`src/rtl/fetch_stage.sv`:
```
// fetch_stage: PC owner and IF/ID register with stall, redirect-with-flush and halt on a sentinel word
module fetch_stage #(
  parameter logic [15:0] RESET_PC  = 16'h0000,
  parameter logic [15:0] HALT_WORD = 16'hFFFF,
  parameter logic [15:0] NOP_WORD  = 16'h0000
) (
  input  logic        clk,
  input  logic        rst,
  input  logic        stall,
  input  logic        branch_taken,
  input  logic [15:0] branch_target,
  input  logic [15:0] imem_instruction,
  output logic [15:0] imem_address,
  output logic [15:0] if_id_instruction,
  output logic [15:0] if_id_pc_plus2,
  output logic        if_id_valid,
  output logic        halted,
  output logic [15:0] fetch_count
);
  typedef enum logic {RUN, HALTED} state_t;
  state_t state, state_next;
  logic [15:0] pc, pc_next, pc_inc, instr_next, pc2_next, count_next;
  logic        valid_next, fire, is_halt, squash;
  always_ff @(posedge clk or posedge rst)
    if (rst) state <= RUN;
    else     state <= state_next;
  always_comb
    state_next = branch_taken ? RUN : (fire && is_halt) ? HALTED : state;
  always_comb
    halted = state == HALTED;
  assign pc_inc  = pc + 16'd2;
  assign is_halt = imem_instruction == HALT_WORD;
  assign fire    = state == RUN && !stall && !branch_taken;
  // a halted stage flushes IF/ID every edge, exactly like a redirect
  assign squash  = branch_taken || state == HALTED;
  always_comb begin
    pc_next    = branch_taken ? {branch_target[15:1], 1'b0} : (fire && !is_halt) ? pc_inc : pc;
    instr_next = squash ? NOP_WORD : fire ? imem_instruction : if_id_instruction;
    valid_next = squash ? 1'b0 : fire ? 1'b1 : if_id_valid;
    pc2_next   = fire ? pc_inc : if_id_pc_plus2;
    count_next = fire ? fetch_count + 16'd1 : fetch_count;
  end
  always_ff @(posedge clk or posedge rst)
    if (rst) begin
      pc                <= {RESET_PC[15:1], 1'b0};
      if_id_instruction <= NOP_WORD;
      if_id_pc_plus2    <= '0;
      if_id_valid       <= 1'b0;
      fetch_count       <= '0;
    end else begin
      pc                <= pc_next;
      if_id_instruction <= instr_next;
      if_id_pc_plus2    <= pc2_next;
      if_id_valid       <= valid_next;
      fetch_count       <= count_next;
    end
  assign imem_address = pc;
endmodule
```
`config.mk`:
```
export PLATFORM = asap7
export DESIGN_NAME = fetch_stage
export DESIGN_NICKNAME = d
export VERILOG_FILES = /design/src/rtl/fetch_stage.sv
export SDC_FILE = /design/constraint.sdc
export NUM_CORES = 1
export LEC_CHECK = 0
export BUFFER_PORTS_ARGS = -buffer_cell BUFx4_ASAP7_75t_R
export CELL_PAD_IN_SITES_DETAIL_PLACEMENT = 0
export CELL_PAD_IN_SITES_GLOBAL_PLACEMENT = 1
export CORE_ASPECT_RATIO = 0.9
export CORE_MARGIN = 0.5
export CORE_UTILIZATION = 35
export CORNER = WC
export CTS_CLUSTER_SIZE = 30
export DETAILED_ROUTE_END_ITERATION = 8
export PLACE_DENSITY = 0.82
export SLEW_MARGIN = 25
export SYNTH_ARGS = -nofsm -noshare
export SYNTH_HDL_FRONTEND = slang
export SYNTH_SLANG_ARGS = --single-unit
```
`constraint.sdc`:
```
# times in ps, capacitances in fF
create_clock -name clk -period 429 [get_ports clk]
set_input_delay 42.9 -clock clk [delete_from_list [all_inputs] [get_ports clk]]
set_output_delay 42.9 -clock clk [all_outputs]
set_load 3 [all_outputs]
```
After elaboration in Yosys (flattened, before gate mapping). Index checks and enable logic that the tools add are counted. W data, S select, Z words.

Bitwise logic cells: 1. $add $sub $neg: 2. Equal/unequal tests: 1. Reductions and logical operators: 11. Mux-type cells: 8.

Operators with widths (number): $mux W16 (4); $add A16 B1 Y16 const B (1); $add A16 B2 Y16 const B (1); $eq A16 B16 Y1 const B (1); $reduce_bool A2 Y1 (3); $logic_and A1 B1 Y1 (4); $mux W1 (4); $logic_not A1 Y1 (3); $logic_or A1 B1 Y1 (1); $not A1 Y1 (1).

Register bits: 66. Input bits: 36. Logic and storage cells: 29. Output and inout bits: 66.

Depth between registers and ports, before layout. Gate-level depths: netlist (run 1).

Depth in word-level cells: 6. Gate-level depth with buffers: 6. Depth with buffers taken out: 5.

Worst setup path before layout (run 1). OpenSTA, ideal clock, no wires.

Path kind: register to register. Start: reg fetch_count[0]. End: reg fetch_count[12]. Path buffers: 1. Setup time: 38.7 ps. Path slack: -53.6 ps. Required time: 390.3 ps. Stages on the path, launching flop included: 7. Clock period less this slack: 482.6 ps. Data arrival time: 444.0 ps. Cell sequence: DFFASRHQNx1 OR3x1 OR4x2 OR5x1 BUFx6f OR5x1 XNOR2x1.

Cells in the longest elaborated chain, start to end: 1.

Ends and longest elaborated chain: start: declaration (line 18) `output logic [15:0] fetch_count`; start signal: assignment (line 55) `fetch_count <= count_next;`; $add A16 B1 Y16 (line 41) `count_next = fire ? fetch_count + 16'd1 : fetch_count;`.

No other way between the ends. A chain may end at the register's enable or synchronous reset.

Worst setup path after layout (run 1).
Start: reg fetch_count[1]. End: reg fetch_count[12].

The elaborated chain is that of the path after synthesis.

==> results of run 1 <==
-- through the flow --
stage / power, mW / instance area (sq um)
6_report: 0.412 / 67.7
4_1_cts: 0.410 / 67.3
2_1_floorplan: 0.239 / 50.3
3_3_place_gp: 0.296 / 63.6
5_1_grt: 0.427 / 67.7
3_5_place_dp: 0.298 / 63.6
-- sequential cells by signal, summed over array words and instances (netlist names) --
signal             flops
fetch_count           16
halted                 1
imem_address          15
if_id_instruction     16
if_id_pc_plus2        15
if_id_valid            1
-- power breakdown --
group / total (mW) / switching (mW) / internal, mW
registers: 0.148 / 0.0119 / 0.136
clock network: 0.109 / 0.0481 / 0.0611
logic: 0.155 / 0.0718 / 0.0825
-- layer usage --
layer  routed length, um  vias up  GRT usage
M5                    45        0     0.0348
M6                     0        0          0
M4                   124       74     0.0340
M1                     -     1440          -
M2                   393     2120      0.192
M3                   518      299      0.163
M7                     0        -          0
-- layout by cell type, fill, tap and decap left out, types with 2 or more instances in the layout --
| master | count |
|---|---|
| NOR2x1_ASAP7_75t_R | 7 |
| OR2x2_ASAP7_75t_R | 5 |
| AO32x1_ASAP7_75t_R | 7 |
| TIELOx1_ASAP7_75t_R | 2 |
| BUFx10_ASAP7_75t_R | 2 |
| BUFx2_ASAP7_75t_R | 52 |
| DFFASRHQNx1_ASAP7_75t_R | 64 |
| OAI21x1_ASAP7_75t_R | 5 |
| AND3x1_ASAP7_75t_R | 7 |
| NAND2x1_ASAP7_75t_R | 4 |
| BUFx6f_ASAP7_75t_R | 3 |
| XNOR2x1_ASAP7_75t_R | 3 |
| BUFx3_ASAP7_75t_R | 3 |
| OA21x2_ASAP7_75t_R | 3 |
| OR3x1_ASAP7_75t_R | 25 |
| AND5x1_ASAP7_75t_R | 2 |
| OR5x1_ASAP7_75t_R | 3 |
| INVx3_ASAP7_75t_R | 2 |
| BUFx8_ASAP7_75t_R | 2 |
| AND4x1_ASAP7_75t_R | 4 |
| AND2x2_ASAP7_75t_R | 18 |
| OR4x1_ASAP7_75t_R | 4 |
| INVx1_ASAP7_75t_R | 66 |
| AO21x1_ASAP7_75t_R | 19 |
| OA211x2_ASAP7_75t_R | 12 |
| TIEHIx1_ASAP7_75t_R | 64 |
| AO22x1_ASAP7_75t_R | 19 |
| OR4x2_ASAP7_75t_R | 3 |
| BUFx4_ASAP7_75t_R | 107 |
| AO221x1_ASAP7_75t_R | 5 |
| XNOR2x2_ASAP7_75t_R | 17 |
-- final cells by class --
class	count	area (sq um)	area share
sequential	64	24.3	0.358
multi-input combinational	173	18.9	0.279
clock inverter	1	0.0729	0.00108
tie	66	2.89	0.0426
clock buffer	15	1.82	0.0269
timing repair buffer	155	14.5	0.214
tap	80	2.33	0.0344
inverter	68	3.02	0.0446
-- path summary, 6_finish.rpt --
path / slack (ps) / cells after the start / endpoint
min reg2reg: 82 / 1 / if_id_pc_plus2[5]
max reg2reg: -29 / 5 / fetch_count[12]
max in group asynchronous: 279 / 4 / imem_address[14]
max: -29 / 5 / fetch_count[12]
min in group asynchronous: 21 / 3 / if_id_instruction[14]
min: 18 / 3 / imem_address[6]
-- cells by family after synthesis --
kind of cell / after synthesis
buf+inv: 85
simple gates: 82
compound gates: 71
flops: 64
xor+xnor: 20
other cells: 2
-- cell usage after synthesis (all sizes together) --
| cell | count |
|---|---|
| AO22 | 19 |
| BUF | 17 |
| AND2 | 18 |
| NAND2 | 4 |
| OR4 | 7 |
| AND5 | 2 |
| AND4 | 4 |
| NOR2 | 7 |
| DFFASRHQN | 64 |
| OR3 | 25 |
| INV | 68 |
| OA21 | 3 |
| AND3 | 7 |
| AO32 | 7 |
| OR5 | 3 |
| AO221 | 5 |
| OR2 | 5 |
| OA211 | 12 |
| TIELO | 1 |
| AO21 | 19 |
| OAI21 | 5 |
| XNOR2 | 20 |
| AOI21 | 1 |
| TIEHI | 1 |
-- critical path, stage by stage, from the launching register on --
cell and delay [ps]:
DFFASRHQNx1_ASAP7_75t_R 96, OR3x1_ASAP7_75t_R 53, OR4x2_ASAP7_75t_R 72, OR5x1_ASAP7_75t_R 102, OR5x1_ASAP7_75t_R 87, XNOR2x1_ASAP7_75t_R 20
-- repair_timing --
item                                   in CTS  in global routing
setup buffers                               2                  5
hold buffers                               22                  0
pin swaps                                   4                 10
endpoints found under the hold margin      53                  0
gates resized for setup                     0                  5
setup endpoints to repair                   8                 13
==> qor.json, run 1 <==
{
  "yosys_register_bits": {"value": 64},
  "dp_cells": {"value": 577},
  "max_freq": {"value": 2180, "unit": "MHz"},
  "chipWidth": {"value": 13.3, "unit": "um"},
  "timing_worst_slew_pin_value": {"value": 154, "unit": "ps"},
  "startpoint_type": {"value": "flop"},
  "yosys.area_share.xor_xnor": {"value": 0.0684},
  "fin_ws": {"value": -29.5, "unit": "ps"},
  "final.fill_count": {"value": 738},
  "antenna_violating_nets_post_route": {"value": 0},
  "cts_num_sinks": {"value": 64},
  "violations_in_the_final_reports": {"value": "negative setup slack"},
  "fin_skew": {"value": 7.03, "unit": "ps"},
  "drt-pass1-iter-count": {"value": 3},
  "netlist.top_cell.by_area": {"value": "DFFASRHQNx1_ASAP7_75t_R"},
  "grt_first_pass_wirelength": {"value": 1740, "unit": "um"},
  "report.final.setup_viol": {"value": 10},
  "non_filler_cells_final": {"value": 622},
  "routed_vias": {"value": 3933},
  "route.detailed.wl_per_inst": {"value": 1.74, "unit": "um"},
  "maxCapViolations": {"value": 0},
  "critPathCaptureType": {"value": "flop"},
  "wl": {"value": 1080, "unit": "um"},
  "worst_hold_path_type": {"value": "input pin to flop"},
  "tritoncts": {"value": "built"},
  "globalRouteTotalUtil": {"value": 0.0857},
  "first_global_vias": {"value": 3765},
  "finalHoldViolations": {"value": 0},
  "ctsRootBufferMaster": {"value": "BUFx4_ASAP7_75t_R"},
  "syn_to_final_growth": {"value": 42.5, "unit": "%"},
  "r2r-start": {"value": "fetch_count[1]"},
  "worst_hold_slack": {"value": 17.9, "unit": "ps"},
  "yosys-top-cells-area": {"value": "DFFASRHQNx1_ASAP7_75t_R, INVx1_ASAP7_75t_R, XNOR2x2_ASAP7_75t_R, AO22x1_ASAP7_75t_R, OR3x1_ASAP7_75t_R"},
  "static-leakage-power": {"value": 695, "unit": "nW"},
  "total_standard_cell_area_after_synthesis": {"value": 47.5, "unit": "sq um"},
  "synth_top_area_share": {"value": 0.510},
  "min_period_over_period": {"value": 1.07},
  "drt-initial-drc-count": {"value": 86},
  "setup_total_negative_slack": {"value": -202, "unit": "ps"},
  "power.density_cell_area": {"value": 6080, "unit": "nW/um^2"},
  "yosys.area_share.adder": {"value": 0},
  "detailedPlacementHpwl": {"value": 789, "unit": "um"},
  "ctsHtreeMaxLevel": {"value": 3},
  "slew_violations": {"value": 0},
  "combinational_family_with_the_most_area_after_synthesis": {"value": "compound AO/OA/AOI/OAI gates"},
  "number_of_buffers_inserted_during_clock_tree_synthesis": {"value": 9},
  "grt_overflow_total": {"value": 0},
  "rsz_0062_raised_after_global_routing": {"value": "true"},
  "largest_net_degree_at_the_start_of_global_routing": {"value": 34},
  "drc": {"value": 0},
  "placement.setup.worst_slack": {"value": -36.7, "unit": "ps"},
  "io_buffer_count": {"value": 98},
  "status": {"value": "finished with violations"},
  "worst-endpoint-arrival": {"value": 520, "unit": "ps"},
  "core_occupancy_in_the_finished_layout": {"value": 0.514},
  "slew_headroom": {"value": 0.519},
  "fp.dieArea": {"value": 160, "unit": "sq um"},
  "core": {"value": 132, "unit": "sq um"},
  "antenna_cells": {"value": 0},
  "critical_path_class": {"value": "flop to flop"},
  "dieHeight": {"value": 12.1, "unit": "um"},
  "synthSimpleGateAreaFrac": {"value": 0.158},
  "hold_start": {"value": "branch_target[6]"},
  "synth-compound-area-share": {"value": 0.171},
  "drive_gt1_frac": {"value": 0.426},
  "design.portCount": {"value": 102},
  "cp.required": {"value": 490, "unit": "ps"},
  "post_synth.cell_area_avg": {"value": 0.147, "unit": "sq um"},
  "synth.lib_cells_used.distinct": {"value": 28},
  "cts.reportedPaths.clkPinSlew": {"value": 33, "unit": "ps"},
  "start_util": {"value": 0.361},
  "timing.critical_path.from": {"value": "fetch_count[1]"},
  "gp_congestion": {"value": 0.561},
  "critical_path.max_fanout": {"value": 7},
  "clk-insertion-delay-late": {"value": 91, "unit": "ps"},
  "vias_per_cell": {"value": 6.32},
  "fraction_of_the_yosys_area_taken_by_sequential_cells": {"value": 0.510},
  "synth_cells": {"value": 324},
  "max_buffers_root_to_sink": {"value": 2},
  "peak_vdd_ir": {"value": 1.47, "unit": "mV"},
  "post-route-min-period": {"value": 458, "unit": "ps"},
  "synth.yosys.warnings": {"value": 1},
  "layout.nets": {"value": 573},
  "row_count": {"value": 40}
}
(Power assumes the default switching activity.)
==> run 2: changes to the inputs <==
--- a/config.mk
+++ b/config.mk
@@ -15,6 +15,7 @@
 export CTS_CLUSTER_SIZE = 30
 export DETAILED_ROUTE_END_ITERATION = 8
 export PLACE_DENSITY = 0.82
+export SKIP_CTS_REPAIR_TIMING = 1
 export SLEW_MARGIN = 25
 export SYNTH_ARGS = -nofsm -noshare
 export SYNTH_HDL_FRONTEND = slang
==> qor.json, run 2 (synthesis results as in run 1) <==
{
  "min_period_over_period": {"value": 1.07, "change": "about the same"},
  "r2r-start": {"value": "fetch_count[1]"},
  "route.detailed.wl_per_inst": {"value": 1.74, "unit": "um", "change": "about the same"},
  "wl": {"value": 1080, "unit": "um", "change": "about the same"},
  "status": {"value": "finished with violations"},
  "antenna_violating_nets_post_route": {"value": 0, "change": "unchanged"},
  "timing_worst_slew_pin_value": {"value": 153, "unit": "ps", "change": "-0.728 ps"},
  "cts.reportedPaths.clkPinSlew": {"value": 34, "unit": "ps", "change": "about the same"},
  "drt-initial-drc-count": {"value": 79, "change": "-8.1%"},
  "dieHeight": {"value": 12.1, "unit": "um", "change": "unchanged"},
  "fin_skew": {"value": 7.07, "unit": "ps", "change": "+0.0409 ps"},
  "clk-insertion-delay-late": {"value": 92, "unit": "ps", "change": "about the same"},
  "reg.largest.list": {"value": "fetch_count (16), if_id_instruction (16)"},
  "syn_to_final_growth": {"value": 42.4, "unit": "%"},
  "finalHoldViolations": {"value": 0, "change": "unchanged"},
  "layout_common_cells": {"value": "BUFx4_ASAP7_75t_R, INVx1_ASAP7_75t_R, DFFASRHQNx1_ASAP7_75t_R, TIEHIx1_ASAP7_75t_R, BUFx2_ASAP7_75t_R"},
  "drc": {"value": 0, "change": "unchanged"},
  "fp.dieArea": {"value": 160, "unit": "sq um", "change": "unchanged"},
  "core_occupancy_in_the_finished_layout": {"value": 0.513, "change": "-0.000553"},
  "placement.setup.worst_slack": {"value": -36.7, "unit": "ps", "change": "unchanged"},
  "design.portCount": {"value": 102, "change": "unchanged"},
  "core": {"value": 132, "unit": "sq um", "change": "unchanged"},
  "chipWidth": {"value": 13.3, "unit": "um", "change": "unchanged"},
  "tritoncts": {"value": "built"},
  "number_of_buffers_inserted_during_clock_tree_synthesis": {"value": 9, "change": "unchanged"},
  "critical_path.reg2reg.endpoint": {"value": "fetch_count[12]"},
  "ctsHtreeMaxLevel": {"value": 3, "change": "unchanged"},
  "critPathCaptureType": {"value": "flop"},
  "gp_congestion": {"value": 0.561, "change": "unchanged"},
  "layout.cells.most_common": {"value": "BUFx4_ASAP7_75t_R"},
  "ff2ff_path_depth": {"value": 5, "change": "unchanged"},
  "critPathCapture": {"value": "fetch_count[12]"},
  "globalRouteTotalUtil": {"value": 0.0846, "change": "-0.00115"},
  "slew_headroom": {"value": 0.522, "change": "+0.00228"},
  "grt_overflow_total": {"value": 0, "change": "unchanged"},
  "violations_in_the_final_reports": {"value": "negative setup slack"},
  "start_util": {"value": 0.361, "change": "unchanged"},
  "report.final.setup_viol": {"value": 10, "change": "unchanged"},
  "startpoint_type": {"value": "flop"},
  "ctsRootBufferMaster": {"value": "BUFx4_ASAP7_75t_R"},
  "routed_vias": {"value": 3925, "change": "-0.20%"},
  "vias_per_cell": {"value": 6.32, "change": "about the same"},
  "critical_path_class": {"value": "flop to flop"},
  "r2r_setup_slack": {"value": -30, "unit": "ps", "change": "about the same"},
  "post-route-min-period": {"value": 459, "unit": "ps", "change": "+0.250 ps"},
  "detailedPlacementHpwl": {"value": 789, "unit": "um", "change": "unchanged"},
  "worst_hold_path.num_cells": {"value": 3, "change": "unchanged"},
  "worst_hold_slack": {"value": 17.4, "unit": "ps", "change": "-0.477 ps"},
  "cp.required": {"value": 490, "unit": "ps", "change": "about the same"},
  "antenna_cells": {"value": 0, "change": "unchanged"},
  "maxCapViolations": {"value": 0, "change": "unchanged"},
  "io_buffer_count": {"value": 98, "change": "unchanged"},
  "timing.critical_path.from": {"value": "fetch_count[1]"},
  "grt_first_pass_wirelength": {"value": 1710, "unit": "um", "change": "-1.6%"},
  "worst-endpoint-arrival": {"value": 520, "unit": "ps", "change": "about the same"},
  "power.density_cell_area": {"value": 6070, "unit": "nW/um^2", "change": "-0.10%"},
  "fin_ws": {"value": -29.7, "unit": "ps", "change": "-0.250 ps"},
  "worst_hold_path_type": {"value": "input pin to flop"},
  "critical_path.max_fanout": {"value": 7, "change": "unchanged"},
  "row_count": {"value": 40, "change": "unchanged"},
  "drive_gt1_frac": {"value": 0.425, "change": "-0.00106"},
  "layout.nets": {"value": 572, "change": "-0.17%"},
  "cts_num_sinks": {"value": 64, "change": "unchanged"},
  "largest_net_degree_at_the_start_of_global_routing": {"value": 34, "change": "unchanged"},
  "drt-pass1-iter-count": {"value": 3, "change": "unchanged"},
  "peak_vdd_ir": {"value": 1.46, "unit": "mV", "change": "-0.42%"},
  "max_buffers_root_to_sink": {"value": 2, "change": "unchanged"},
  "slew_violations": {"value": 0, "change": "unchanged"},
  "rsz_0062_raised_after_global_routing": {"value": "true"},
  "first_global_vias": {"value": 3649, "change": "-3.1%"},
  "max_freq": {"value": 2180, "unit": "MHz", "change": "about the same"},
  "static-leakage-power": {"value": 694, "unit": "nW", "change": "-0.17%"}
}
run 2: report_power, final:
part / internal, mW / leakage (nW) / switching, mW
registers: 0.136 / 145 / 0.0119
logic: 0.0820 / 515 / 0.0715
clock network: 0.0611 / 32.9 / 0.0480
run 2: critical path: stages, from the launching register on:
cell and delay (ps):
DFFASRHQNx1_ASAP7_75t_R 97, OR3x1_ASAP7_75t_R 53, OR4x2_ASAP7_75t_R 72, OR5x1_ASAP7_75t_R 101
OR5x1_ASAP7_75t_R 87, XNOR2x1_ASAP7_75t_R 20
run 2: area by class of cell:
type                            count  area (sq um)
Clock buffer                       15          1.82
Clock inverter                      1        0.0729
Fill cell                         735          64.1
Inverter                           68          3.02
Multi-Input combinational cell    173          18.9
Sequential cell                    64          24.3
Tap cell                           80          2.33
Tie cell                           66          2.89
Timing Repair Buffer              154          14.4
run 2: how the worst min path moves through the flow:
stage                                 to                 from  slack (ps)
floorplan           if_id_instruction[0]  imem_instruction[0]          55
global placement       if_id_pc_plus2[5]    if_id_pc_plus2[5]          85
detailed placement     if_id_pc_plus2[5]    if_id_pc_plus2[5]          84
CTS                 if_id_instruction[2]  imem_instruction[2]          -9
global route             imem_address[3]     branch_target[3]           9
finish                   imem_address[6]     branch_target[6]          17
run 2: stage by stage:
step / area, sq um / std cells / TNS [ps] / power, mW
after floorplan: 50.3 / 388 / -243 / 0.239
after global placement: 63.6 / 577 / -149 / 0.296
after detailed placement: 63.6 / 577 / -197 / 0.298
after CTS: 65.5 / 593 / -218 / 0.407
after global routing: 67.7 / 621 / -290 / 0.426
final: 67.7 / 621 / -202 / 0.411
run 2: layer usage:
layer  global-route usage  routed length (um)  part of all wire  vias up
M4                 0.0335                 124              0.11       76
M3                  0.158                 513              0.47      311
M5                 0.0381                  46             0.043        0
M6                      0                   0                 0        0
M7                      0                   0                 0        -
M1                      -                   -                 -     1438
M2                  0.189                 397              0.37     2100
==> run 3: changes to the inputs <==
--- a/config.mk
+++ b/config.mk
@@ -15,6 +15,7 @@
 export CTS_CLUSTER_SIZE = 30
 export DETAILED_ROUTE_END_ITERATION = 8
 export PLACE_DENSITY = 0.82
+export RECOVER_POWER = 50
 export SKIP_CTS_REPAIR_TIMING = 1
 export SLEW_MARGIN = 25
 export SYNTH_ARGS = -nofsm -noshare
==> qor.json, run 3 (synthesis results as in run 1) <==
{
  "io_buffer_count": {"value": 98, "change": "unchanged"},
  "worst-endpoint-arrival": {"value": 520, "unit": "ps", "change": "about the same"},
  "drt-initial-drc-count": {"value": 79, "change": "unchanged"},
  "area_taken_by_multi_input_logic_gates": {"value": 18.9, "unit": "sq um", "change": "unchanged"},
  "route.top_layer_used": {"value": "M5"},
  "routedLengthm2": {"value": 397, "unit": "um", "change": "unchanged"},
  "ctsRootBufferMaster": {"value": "BUFx4_ASAP7_75t_R"},
  "first_global_vias": {"value": 3649, "change": "unchanged"},
  "drc": {"value": 0, "change": "unchanged"},
  "min_period_over_period": {"value": 1.07, "change": "unchanged"},
  "globalRouteTotalUtil": {"value": 0.0846, "change": "unchanged"},
  "routed_vias": {"value": 3925, "change": "unchanged"},
  "static-leakage-power": {"value": 691, "unit": "nW", "change": "-0.37%"},
  "cts.reportedPaths.clkPinSlew": {"value": 34, "unit": "ps", "change": "about the same"},
  "non_filler_cells_final": {"value": 621, "change": "unchanged"},
  "dieHeight": {"value": 12.1, "unit": "um", "change": "unchanged"},
  "worstPathCellList": {"value": "OR3x1 -> OR4x2 -> OR5x1 -> OR5x1 -> XNOR2x1"},
  "critical_path.max_fanout": {"value": 7, "change": "unchanged"},
  "route.detailed.wl_per_inst": {"value": 1.74, "unit": "um", "change": "unchanged"},
  "dpl-instance-area": {"value": 63.6, "unit": "sq um", "change": "unchanged"},
  "antenna_violating_nets_post_route": {"value": 0, "change": "unchanged"},
  "antenna_cells": {"value": 0, "change": "unchanged"},
  "number_of_buffers_inserted_during_clock_tree_synthesis": {"value": 9, "change": "unchanged"},
  "cts_num_sinks": {"value": 64, "change": "unchanged"},
  "critPathCaptureType": {"value": "flop"},
  "design.portCount": {"value": 102, "change": "unchanged"},
  "dp_cells": {"value": 577, "change": "unchanged"},
  "final.fill_count": {"value": 734, "change": "-0.14%"},
  "tritoncts": {"value": "built"},
  "violations_in_the_final_reports": {"value": "max-slew violations, negative setup slack"},
  "m3RoutedLength": {"value": 513, "unit": "um", "change": "unchanged"},
  "worst_hold_path_type": {"value": "input pin to flop"},
  "maxCapViolations": {"value": 0, "change": "unchanged"},
  "grt_first_pass_wirelength": {"value": 1710, "unit": "um", "change": "unchanged"},
  "fin_ws": {"value": -29.7, "unit": "ps", "change": "unchanged"},
  "slowest_stage": {"value": "OR5x1_ASAP7_75t_R"},
  "ctsHtreeMaxLevel": {"value": 3, "change": "unchanged"},
  "final-seq-area": {"value": 24.3, "unit": "sq um", "change": "unchanged"},
  "core_occupancy_in_the_finished_layout": {"value": 0.513, "change": "-0.000774"},
  "cp_top_family": {"value": "simple AND/OR/NAND/NOR gates"},
  "count_of_buffer_and_inverter_cells_on_the_critical_path": {"value": 0, "change": "unchanged"},
  "wl": {"value": 1080, "unit": "um", "change": "unchanged"},
  "start_util": {"value": 0.361, "change": "unchanged"},
  "placement.setup.worst_slack": {"value": -36.7, "unit": "ps", "change": "unchanged"},
  "layout.cells.most_common": {"value": "BUFx4_ASAP7_75t_R"},
  "gp_congestion": {"value": 0.561, "change": "unchanged"},
  "slew_headroom": {"value": -0.331, "change": "-0.853"},
  "finalHoldViolations": {"value": 0, "change": "unchanged"},
  "max_freq": {"value": 2180, "unit": "MHz", "change": "unchanged"},
  "fin_skew": {"value": 7.07, "unit": "ps", "change": "unchanged"},
  "drt-pass1-iter-count": {"value": 3, "change": "unchanged"},
  "m4RoutedLength": {"value": 124, "unit": "um", "change": "unchanged"},
  "layout_common_cells": {"value": "BUFx4_ASAP7_75t_R, INVx1_ASAP7_75t_R, DFFASRHQNx1_ASAP7_75t_R, TIEHIx1_ASAP7_75t_R, BUFx2_ASAP7_75t_R"},
  "rsz_0062_raised_after_global_routing": {"value": "true"},
  "startpoint_type": {"value": "flop"},
  "critical_path_class": {"value": "flop to flop"},
  "drive_gt1_frac": {"value": 0.423, "change": "-0.00185"},
  "final_cell_area": {"value": 67.6, "unit": "sq um", "change": "-0.15%"},
  "largest_net_degree_at_the_start_of_global_routing": {"value": 34, "change": "unchanged"},
  "vias_per_cell": {"value": 6.32, "change": "unchanged"},
  "core": {"value": 132, "unit": "sq um", "change": "unchanged"},
  "grt_overflow_total": {"value": 0, "change": "unchanged"},
  "detailedPlacementHpwl": {"value": 789, "unit": "um", "change": "unchanged"},
  "chipWidth": {"value": 13.3, "unit": "um", "change": "unchanged"},
  "max_buffers_root_to_sink": {"value": 2, "change": "unchanged"},
  "worst_hold_slack": {"value": 17.4, "unit": "ps", "change": "unchanged"},
  "power.density_cell_area": {"value": 6080, "unit": "nW/um^2", "change": "+0.11%"},
  "layout.nets": {"value": 572, "change": "unchanged"},
  "status": {"value": "finished with violations"},
  "cp.required": {"value": 490, "unit": "ps", "change": "about the same"},
  "timing_worst_slew_pin_value": {"value": 426, "unit": "ps", "change": "+273 ps"},
  "slew_violations": {"value": 34, "change": "+34"},
  "clk-insertion-delay-late": {"value": 92, "unit": "ps", "change": "about the same"},
  "report.final.setup_viol": {"value": 10, "change": "unchanged"},
  "post-route-min-period": {"value": 459, "unit": "ps", "change": "unchanged"},
  "syn_to_final_growth": {"value": 42.1, "unit": "%"},
  "row_count": {"value": 40, "change": "unchanged"},
  "worst_path_largest_cell_delay": {"value": 101, "unit": "ps", "change": "about the same"},
  "fp.dieArea": {"value": 160, "unit": "sq um", "change": "unchanged"},
  "crit_path_frequent_cell": {"value": "OR5x1_ASAP7_75t_R"},
  "reg.largest.list": {"value": "fetch_count (16), if_id_instruction (16)"},
  "peak_vdd_ir": {"value": 1.46, "unit": "mV", "change": "about the same"}
}
[run 3: tightest hold or removal path: stages]
cell and delay [ps]:
BUFx4_ASAP7_75t_R 34, AO32x1_ASAP7_75t_R 31, AO21x1_ASAP7_75t_R 27
[run 3: cell type report]
class	count	share of cell area
inverter	68	0.0442
sequential	64	0.359
tie	66	0.0427
multi-input combinational	173	0.279
clock buffer	15	0.0270
tap	80	0.0345
clock inverter	1	0.00108
timing repair buffer	154	0.212
[run 3: power by group]
part	switching [mW]	leakage, nW	internal, mW
registers	0.0119	145	0.136
logic	0.0715	513	0.0818
clock network	0.0480	32.9	0.0611
total	0.131	691	0.279
[run 3: per-stage QoR]
stage | power, mW | TNS, ps
floorplan | 0.239 | -243
global placement | 0.296 | -149
detailed placement | 0.298 | -197
CTS | 0.407 | -218
global route | 0.426 | -290
finish | 0.411 | -202
[run 3: final timing paths]
kind,from,to,depth (start not counted),slack (ps)
min reg2reg,if_id_pc_plus2[5],if_id_pc_plus2[5],1,82
min in group asynchronous,rst,if_id_instruction[14],3,104
max reg2reg,fetch_count[1],fetch_count[12],5,-30
max,fetch_count[1],fetch_count[12],5,-30
max in group asynchronous,rst,imem_address[14],4,68
min,branch_target[6],imem_address[6],3,17
[run 3: routing by layer]
layer,GRT usage,up-vias
M6,0,0
M2,0.189,2100
M4,0.0335,76
M3,0.158,311
M7,0,-
M1,-,1438
M5,0.0381,0
